[src/rtl/mux_nx1_scan.sv]
// Registered N:1 channel multiplexer with valid/ready handshake and manual/scan channel selection.
// Optional feature: define MUX_NX1_SCAN_PARITY_EN to add the out_par port and its parity register.
module mux_nx1_scan #(
   parameter int N    = 8,
   parameter int W    = 1,
   parameter int SELW = $clog2(N)
) (
   input  logic            clk,
   input  logic            rst,
   input  logic [N*W-1:0]  din,
   input  logic [SELW-1:0] sel,
   input  logic            mode,
   input  logic            in_valid,
   output logic            in_ready,
   output logic [W-1:0]    out_data,
   output logic [SELW-1:0] out_chan,
   output logic            out_valid,
   input  logic            out_ready,
   output logic            out_last,
`ifdef MUX_NX1_SCAN_PARITY_EN
   output logic            out_par,
`endif
   output logic            sel_err
);

   localparam logic [SELW-1:0] LAST_CHAN = SELW'(N - 1);

   function automatic logic parity_f(input logic [W-1:0] v);
      return ^v;
   endfunction

   logic [SELW-1:0] chan_s;
   logic [W-1:0]    chan_data_s;
   logic            in_range_s;
   logic            in_ready_s;
   logic            accept_s;

   logic [W-1:0]    data_q, data_d;
   logic [SELW-1:0] chan_q, chan_d;
   logic [SELW-1:0] scan_q, scan_d;
   logic            valid_q, valid_d;
   logic            last_q, last_d;
   logic            err_q, err_d;
   logic            par_q, par_d;

   // Channel source and selected input word; an out-of-range index selects nothing and yields 0.
   always_comb begin
      chan_s      = mode ? scan_q : sel;
      chan_data_s = '0;
      in_range_s  = 1'b0;
      for (int k = 0; k < N; k++) begin
         if (chan_s == SELW'(k)) begin
            chan_data_s = din[k*W +: W];
            in_range_s  = 1'b1;
         end else begin
            chan_data_s = chan_data_s;
         end
      end
      in_ready_s = rst || !valid_q || out_ready;
      accept_s   = in_valid && in_ready_s;
   end

   // Next-state: capture on accept, drop valid on a drain-only cycle, otherwise hold.
   always_comb begin
      data_d  = data_q;
      chan_d  = chan_q;
      valid_d = valid_q;
      last_d  = last_q;
      err_d   = err_q;
      par_d   = par_q;
      if (accept_s) begin
         valid_d = 1'b1;
         data_d  = chan_data_s;
         chan_d  = chan_s;
         last_d  = mode && (chan_s == LAST_CHAN);
         par_d   = parity_f(chan_data_s);
         err_d   = err_q || (!mode && !in_range_s);
      end else if (out_ready) begin
         valid_d = 1'b0;
      end else begin
         valid_d = valid_q;
      end
      // Leaving scan mode rewinds the counter so each scan pass starts at channel 0.
      if (!mode) begin
         scan_d = '0;
      end else if (accept_s) begin
         scan_d = (scan_q == LAST_CHAN) ? '0 : scan_q + SELW'(1);
      end else begin
         scan_d = scan_q;
      end
   end

   // State registers with synchronous reset; a pending sample is discarded on reset.
   always_ff @(posedge clk) begin
      if (rst) begin
         data_q  <= '0;
         chan_q  <= '0;
         scan_q  <= '0;
         valid_q <= 1'b0;
         last_q  <= 1'b0;
         err_q   <= 1'b0;
         par_q   <= 1'b0;
      end else begin
         data_q  <= data_d;
         chan_q  <= chan_d;
         scan_q  <= scan_d;
         valid_q <= valid_d;
         last_q  <= last_d;
         err_q   <= err_d;
         par_q   <= par_d;
      end
   end

   assign in_ready  = in_ready_s;
   assign out_data  = data_q;
   assign out_chan  = chan_q;
   assign out_valid = valid_q;
   assign out_last  = last_q;
   assign sel_err   = err_q;
`ifdef MUX_NX1_SCAN_PARITY_EN
   assign out_par   = par_q;
`else
   logic unused_par_s;
   assign unused_par_s = par_q;
`endif

endmodule

[config.mk]
export PLATFORM = asap7
export DESIGN_NAME = mux_nx1_scan
export DESIGN_NICKNAME = d
export VERILOG_FILES = /design/src/rtl/mux_nx1_scan.sv
export SDC_FILE = /design/constraint.sdc
export NUM_CORES = 1
export LEC_CHECK = 0
export ABC_AREA = 1
export BUFFER_PORTS_ARGS = -buffer_cell BUFx2_ASAP7_75t_R
export CAP_MARGIN = 15
export CORE_UTILIZATION = 50
export CORNER = BC
export DETAILED_ROUTE_END_ITERATION = 8
export PLACE_DENSITY = 0.81
export SETUP_SLACK_MARGIN = 30.0
export SLEW_MARGIN = 20
export SYNTH_ARGS = -nofsm -noshare
export SYNTH_HDL_FRONTEND = slang
export SYNTH_SLANG_ARGS = --single-unit
[constraint.sdc]
# times in ps, capacitances in fF
create_clock -name clk -period 185 [get_ports clk]
set_input_delay 9.25 -clock clk [delete_from_list [all_inputs] [get_ports clk]]
set_output_delay 9.25 -clock clk [all_outputs]
set_load 5 [all_outputs]
==> qor.yml, run 1 <==
status: "finished clean"
cap_violations: 0
crit_slowest_cell: "DFFHQNx1"
ioPinCount: 24
drt-total-wl_um: 152
areaGrowthSynthToFinish_pct: 25.9
clk_pin_slew_ps: 13
critPathCaptureType: "flip-flop"
hold_viol_final: 0
grt_use_m2: 0.0950
wl_m2_um: 49
fin_setup_tns_ps: 0
start_kind: "flip-flop"
rr_endpoint: "out_data"
critPathLaunch: "scan_q[2]"
powerDensity_nw_per_um2: 16200
p_leak_uw: 0.00693
drcViolationCount: 0
synth_common_cells: "13 x INVx1, 11 x NOR2x1, 9 x DFFHQNx1"
synthArstFlopShare: 0
maxSlewHeadroom: 0.864
grt_pass1_wl_um: 276
die-width_um: 6.40
crit_chain: "INVx1 > NAND2x2 > NAND2x2 > INVx3 > OAI21x1 > NOR2x1 > OAI21x1 > AOI21x1"
netlist.area_leader.share: 0.271
drt_iter0_drc: 0
rsz0062_at_grt: "false"
r2r_slack_ps: 37
reg2reg_depth: 8
cp.arrival_ps: 170
avgSynthCellArea_um2: 0.118
ys_top_cells_by_area: "DFFHQNx1 27%, NOR2x1 9.9%, OA21x2 8.4%"
drt_pass1_iterations: 1
use_m4: 0.0367
wl_per_cell_um: 1.09
synthCells: 82
cts_sinks: 9
worstPathMaxFanout: 6
crit_cells: 8
setup.worst_path.end: "out_data"
nets: 124
place_hpwl_um: 133
synth_top_cell_by_area: "DFFHQNx1"
finalPower_uw: 198
cts_made_buffers: 3
hp-class: "input port to flip-flop"
cp_top_family: "flip-flops"
synth_flop_cell: "DFFHQNx1"
critPathRequiredTime_ps: 207
via_per_inst: 5.01
synth_seq_area_share: 0.271
row_count: 16
period_share: 0.801
use_m3: 0.106
synthesis.nets: 98
die_area_um2: 41.0
grt_pass1_vias: 702
drive_above_1_share: 0.495
skew_ps: 0.952
top_usage_layer: "M3"
num_antenna_cells: 0
yosysMostFrequentCell: "INVx1"
synth_seq_cells: 9
start_util: 0.513
portBuffers: 22
ir_worst_vdd_mv: 3.58
worst-setup-path-type: "flip-flop to flip-flop"
fmaxAchievable_mhz: 6750
cts_root_buffer: "BUFx2"
clkLatencyLatePin_ps: 29
ys_types: 23
h-tree-depth: 1
wl_m3_um: 74
grt_use_total: 0.0543
core_um2: 18.9
worstReg2RegStart: "scan_q[2]"
vias: 697
fp.dieH_um: 6.40
synth_warnings: 1
critical_path_buf_inv_count: 2
ant_nets: 0
gp_congestion: 0.475
grt_max_degree: 9
grt_overflow: 0
max_stage_delay_ps: 48
syn_area_um2: 9.70
final_max_slew_viol_count: 0
ctsLongestPathBuffers: 2
tightest_slew_ps: 43.5
min_period_ps: 148
wl_m4_um: 17
cts_tree: "done"
setup_viol: 0
[what timing repair did]
action / 4_1_cts / 5_1_grt
resized for setup: 1 / 0
hold buffers: 2 / 0
endpoints found under the setup margin: 1 / 0
setup buffers: 0 / 0
endpoints found under the hold margin: 2 / 0
[power by group]
part / switching, µW / total, µW / internal (µW)
registers: 2.37 / 80.9 / 78.6
logic: 36.8 / 62.4 / 25.6
clock network: 26.4 / 55.0 / 28.6
total: 65.6 / 198 / 133
[layer usage]
| metal | vias to the layer above | share of wire |
|---|---|---|
| M7 | - | 0 |
| M6 | 0 | 0 |
| M5 | 0 | 0.079 |
| M4 | 20 | 0.11 |
| M3 | 43 | 0.49 |
| M2 | 341 | 0.32 |
| M1 | 293 | - |
[cell usage in the layout (no fill, tap or decap)]
master / instances
NAND2x1: 4
NAND3x1: 1
NOR2x1: 11
INVx8: 1
NOR3x1: 2
XOR2x1: 1
OA21x2: 8
AOI21x1: 3
AND2x4: 1
INVx1: 13
NAND2x2: 5
OAI21x1: 5
AO21x2: 1
INVx3: 3
AO21x1: 2
NOR2x2: 2
AND3x1: 2
AND2x2: 2
TIELOx1: 1
INVx2: 2
BUFx2: 28
DFFHQNx1: 9
[sequential cells by signal, summed over array words and instances, names as in the netlist]
signal,cells
out_data,1
scan_q,3
out_last,1
out_chan,3
out_valid,1
[area by class of cell]
type / count / area (µm²)
multi-input combinational: 50 / 5.51
sequential: 9 / 2.62
timing repair buffer: 24 / 1.75
tap: 32 / 0.933
fill: 105 / 6.69
tie: 1 / 0.0437
inverter: 19 / 1.05
clock buffer: 4 / 0.292
[worst min-delay path by stage]
stage | start | to | slack (ps) | cells past startpoint
final | in_valid | out_valid | 5 | 3
after global routing | in_valid | out_valid | 4 | 3
after CTS | in_valid | out_valid | 5 | 3
after detailed placement | in_valid | out_valid | 25 | 2
after global placement | in_valid | out_valid | 25 | 2
after floorplan | in_valid | out_valid | 12 | 1
[metrics by stage]
stage,utilization,hold slack (ps),cells,worst slack (ps),instance area (µm²)
floorplan,-,12.2,82,40.1,9.70
global placement,0.622,25.5,133,27.2,11.8
detailed placement,0.622,25.2,133,25.1,11.8
CTS,0.646,4.90,139,36.4,12.2
global route,0.646,4.37,139,31.1,12.2
finish,0.646,5.42,139,36.9,12.2
[worst min-delay path, stage by stage]
cell and delay [ps]:
BUFx2 10, BUFx2 13, AO21x1 14
[logic make-up after synthesis]
logic type | synth area share
AOI/OAI and AO/OA | 0.208
and+or+nand+nor | 0.341
DFF | 0.271
other | 0.00451
xor gates and xnor gates | 0.0180
buffers and inverters | 0.158
Power figures use the tool's default switching activity.
==> inputs of run 2 (changes only) <==
clock period = 155 ps   (was 185 ps; I/O delays follow)
==> qor.yml, run 2 (synthesis gave the netlist of run 1 again) <==
worstReg2RegStart: "out_valid"
r2r_slack_ps: 16  # -21 ps
grt_max_degree: 8  # -1
cts_tree: "done"
cp.arrival_ps: 164  # -6 ps
start_kind: "flip-flop"
cts_root_buffer: "BUFx2"
ir_worst_vdd_mv: 5.34  # +49%
powerDensity_nw_per_um2: 18800  # +16%
wl_m2_um: 57  # +16%
h-tree-depth: 1  # unchanged
grt_pass1_wl_um: 277  # +0.36%
skew_ps: 1.49  # +0.538 ps
rr_endpoint: "scan_q[2]"
drt-total-wl_um: 161  # +5.9%
critPathRequiredTime_ps: 180  # -27 ps
vias: 707  # +1.4%
nets: 131  # +5.6%
drt_iter0_drc: 8  # +8
place_hpwl_um: 139  # +3.8%
drcViolationCount: 0  # unchanged
wl_m3_um: 77  # +4.1%
wl_m4_um: 13  # -24%
cts_made_buffers: 3  # unchanged
dp.cells: 136  # +2.3%
worstPathMaxFanout: 4  # -2
period_share: 0.899  # +0.0979
grt_pass1_vias: 739  # +5.3%
cap_violations: 0  # unchanged
worst-setup-path-type: "flip-flop to flip-flop"
tightest_slew_ps: 43.5  # +0.0222 ps
ctsLongestPathBuffers: 2  # unchanged
hold_viol_final: 0  # unchanged
die_area_um2: 41.0  # unchanged
fmaxAchievable_mhz: 7180  # +6.3%
fp.dieH_um: 6.40  # unchanged
num_antenna_cells: 0  # unchanged
status: "finished clean"
portBuffers: 22  # unchanged
clkLatencyLatePin_ps: 29  # about the same
cts_sinks: 9  # unchanged
grt_use_total: 0.0525  # -0.00178
drive_above_1_share: 0.535  # +0.0398
areaGrowthSynthToFinish_pct: 32.5
hold_end: "out_valid"
via_per_inst: 4.84  # -3.4%
clk_pin_slew_ps: 13  # about the same
maxSlewHeadroom: 0.864  # about the same
grt_overflow: 0  # unchanged
wl_per_cell_um: 1.10  # +0.84%
row_count: 16  # unchanged
min_period_ps: 139  # -8.84 ps
finalNonFillerCells: 146  # +5.0%
reg2reg_depth: 6  # -2
gp_congestion: 0.469  # -1.2%
hp-start: "in_valid"
fin_setup_tns_ps: 0  # unchanged
ioPinCount: 24  # unchanged
final_common_cell: "BUFx2"
die-width_um: 6.40  # unchanged
final_max_slew_viol_count: 0  # unchanged
critPathCaptureType: "flip-flop"
setup_viol: 0  # unchanged
core_um2: 18.9  # unchanged
p_leak_uw: 0.00774  # +12%
hp-class: "input port to flip-flop"
most-common-layout-cells: "27 x BUFx2, 12 x INVx1, 11 x NOR2x1"
rsz0062_at_grt: "true"
hold_depth: 3  # unchanged
drt_pass1_iterations: 2  # +1
start_util: 0.513  # unchanged
ant_nets: 0  # unchanged
run 2: changes by cell type in the layout (fill, tap and decap cells not counted), sizes merged:
cell / previous run / this run
BUF: 28 / 35
run 2: final cells by class:
type,instances,area [µm²]
Clock buffer,4,0.292
Fill cell,122,6.05
Inverter,19,1.06
Multi-Input combinational cell,50,5.51
Sequential cell,9,2.62
Tap cell,32,0.933
Tie cell,1,0.0437
Timing Repair Buffer,31,2.38
run 2: per-layer routing:
layer | vias up | part of all wire | track usage
M1 | 308 | - | -
M2 | 347 | 0.35 | 0.0976
M3 | 35 | 0.48 | 0.106
M4 | 17 | 0.081 | 0.0265
M5 | 0 | 0.075 | 0.0262
M6 | 0 | 0 | 0
M7 | - | 0 | 0
run 2: how the worst max path moves through the flow:
stage / slack [ps] / start / endpoint / cells past startpoint
floorplan: 10 / out_valid / scan_q[2] / 7
global placement: 9 / out_valid / out_chan[2] / 5
detailed placement: 5 / out_valid / scan_q[2] / 6
CTS: 15 / out_valid / scan_q[2] / 6
global route: 11 / out_valid / scan_q[2] / 6
finish: 16 / out_valid / scan_q[2] / 6
run 2: power breakdown:
part / leakage, µW / total, µW / switching [µW] / internal, µW
sequential: 0.00146 / 96.5 / 2.74 / 93.8
clock: 0.000174 / 65.6 / 31.4 / 34.1
combinational: 0.00612 / 79.2 / 45.2 / 34.0
run 2: stage by stage:
stage	utilization	hold slack, ps	instance area (µm²)	worst slack, ps	total power, µW
after detailed placement	0.636	24.1	12.0	5.44	175
after global placement	0.636	24.0	12.0	9.16	174
after global routing	0.680	4.87	12.8	11.3	248
after CTS	0.670	4.43	12.7	14.7	240
after floorplan	-	10.7	9.70	10.1	158
final	0.680	4.42	12.8	15.7	241
run 2: critical path: stages, from the launching register on:
cell,delay (ps)
DFFHQNx1,42
NOR2x1,11
AO21x2,26
NOR2x2,13
NAND2x2,9
XOR2x1,19
AND2x4,15
run 2: what timing repair did:
item                                    CTS  global route
pin swaps                                 4             4
setup buffers                             2             2
hold buffers                              2             0
endpoints found under the setup margin    9             9
resized for setup                         2             1
hold endpoints to repair                  2             0
==> inputs of run 3 (changes only) <==
CORE_UTILIZATION = 35   (was 50)
PLACE_DENSITY = 0.61   (was 0.81)
==> qor.yml, run 3 (synthesis gave the netlist of run 1 again) <==
num_antenna_cells: 0  # unchanged
cap_violations: 0  # unchanged
grt_pass1_vias: 752  # +1.8%
r2r_slack_ps: 18  # +2 ps
powerDensity_nw_per_um2: 18400  # -2.2%
fp.dieH_um: 7.26  # +13%
core_um2: 26.6  # +41%
hp-class: "input port to flip-flop"
cts_root_buffer: "BUFx2"
most-common-layout-cells: "26 x BUFx2, 12 x INVx1, 11 x NOR2x1"
drt-total-wl_um: 161  # unchanged
ioPinCount: 24  # unchanged
p_seq_frac: 0.401  # about the same
die_area_um2: 52.8  # +29%
cts_made_buffers: 3  # unchanged
via_per_inst: 4.47  # -7.6%
drt_pass1_iterations: 2  # unchanged
place_hpwl_um: 144  # +3.8%
wl_per_cell_um: 1.06  # -3.9%
fin_setup_tns_ps: 0  # unchanged
p_leak_uw: 0.00793  # +2.4%
areaGrowthSynthToFinish_pct: 35.0
worst-setup-path-type: "flip-flop to flip-flop"
grt_pass1_wl_um: 283  # +2.2%
tightest_slew_ps: 43.2  # -0.280 ps
grt_overflow: 0  # unchanged
nFillCells: 171  # +40%
switching_share: 0.324  # -0.00523
p_comb_frac: 0.333  # +0.005
critPathRequiredTime_ps: 181  # about the same
final_max_slew_viol_count: 0  # unchanged
h-tree-depth: 1  # unchanged
intPower_uw: 163  # +0.47%
ctsLongestPathBuffers: 2  # unchanged
setup_viol: 0  # unchanged
pre_cts_ws_ps: 4.59  # -0.848 ps
cts_sinks: 9  # unchanged
drcViolationCount: 0  # unchanged
ir_worst_vdd_mv: 6.20  # +16%
period_share: 0.883  # -0.0159
portBuffers: 22  # unchanged
rsz0062_at_grt: "true"
critPathCaptureType: "flip-flop"
worstPathMaxFanout: 4  # unchanged
skew_ps: 1.40  # -0.0868 ps
clock_power_share: 0.266  # -0.006
status: "finished clean"
maxSlewHeadroom: 0.865  # +0.000875
start_util: 0.365  # -0.149
clkLatencyLatePin_ps: 28  # about the same
drive_above_1_share: 0.535  # unchanged
switchingPower_uw: 77.9  # -1.9%
hold_viol_final: 0  # unchanged
finalPower_uw: 241  # -0.31%
setup_ws_ps: 18.2  # +2.47 ps
vias: 680  # -3.8%
cts_tree: "done"
ant_nets: 0  # unchanged
die-width_um: 7.26  # +13%
drt_iter0_drc: 8  # unchanged
gp_congestion: 0.470  # +0.23%
cp.arrival_ps: 163  # about the same
row_count: 19  # +3
clk_pin_slew_ps: 13  # about the same
nets: 131  # unchanged
grt_max_degree: 8  # unchanged
start_kind: "flip-flop"
min_period_ps: 137  # -2.47 ps
final_common_cell: "BUFx2"
grt_use_total: 0.0430  # -0.00950
fmaxAchievable_mhz: 7310  # +1.8%
-- run 3: cell count changes in the layout (fill, tap and decap cells not counted) --
cell	previous run	this run
BUFx2	27	26
BUFx6f	0	1
-- run 3: worst paths after layout --
path / startpoint / to / cells past startpoint
worst max-delay path: out_valid / scan_q[2] / 6
worst min-delay path: rst / out_data / 3
worst max register to register: out_valid / scan_q[2] / 6
worst min register to register: out_data / out_data / 2
-- run 3: final cells by class --
class	instances	area, µm²	area share
Clock buffer	4	0.292	0.0223
Inverter	19	1.06	0.0813
Sequential cell	9	2.62	0.200
Tie cell	1	0.0437	0.00334
Timing Repair Buffer	31	2.45	0.187
Tap cell	38	1.11	0.0846
Multi-Input combinational cell	50	5.51	0.421
-- run 3: power by group through the flow --
stage	Combinational, µW	Clock [µW]	Sequential (µW)
final	80.1	64.0	96.4
after global routing	83.7	68.3	96.6
after detailed placement	75.0	0	99.1
after global placement	74.5	0	99.1
after CTS	78.2	65.2	96.5
after floorplan	59.5	0	98.9
-- run 3: worst max-delay path, cell delays in order (launching register included) --
cell,delay [ps]
DFFHQNx1,41
NOR2x1,11
AO21x2,25
NOR2x2,13
NAND2x2,9
XOR2x1,19
AND2x4,15
-- run 3: metrics by stage --
stage | utilization | cells | hold WS (ps) | instance area [µm²]
5_1_grt | 0.492 | 152 | 0.892 | 13.1
2_1_floorplan | - | 82 | 10.7 | 9.70
4_1_cts | 0.483 | 150 | 0.195 | 12.8
3_3_place_gp | 0.455 | 141 | 24.0 | 12.1
3_5_place_dp | 0.455 | 141 | 24.2 | 12.1
6_report | 0.492 | 152 | 0.951 | 13.1
-- run 3: timing repair --
item | 4_1_cts | 5_1_grt
endpoints found under the hold margin | 1 | 0
setup buffers | 4 | 2
endpoints found under the setup margin | 9 | 9
pin swaps | 5 | 3
gates resized for setup | 2 | 3
hold buffers | 1 | 0
-- run 3: per-layer routing --
metal | up-vias | track usage | wire, µm
M4 | 14 | 0.0357 | 21
M3 | 36 | 0.0789 | 71
M7 | - | 0 | 0
M5 | 0 | 0.0133 | 9
M2 | 323 | 0.0843 | 59
M1 | 307 | - | -
M6 | 0 | 0 | 0
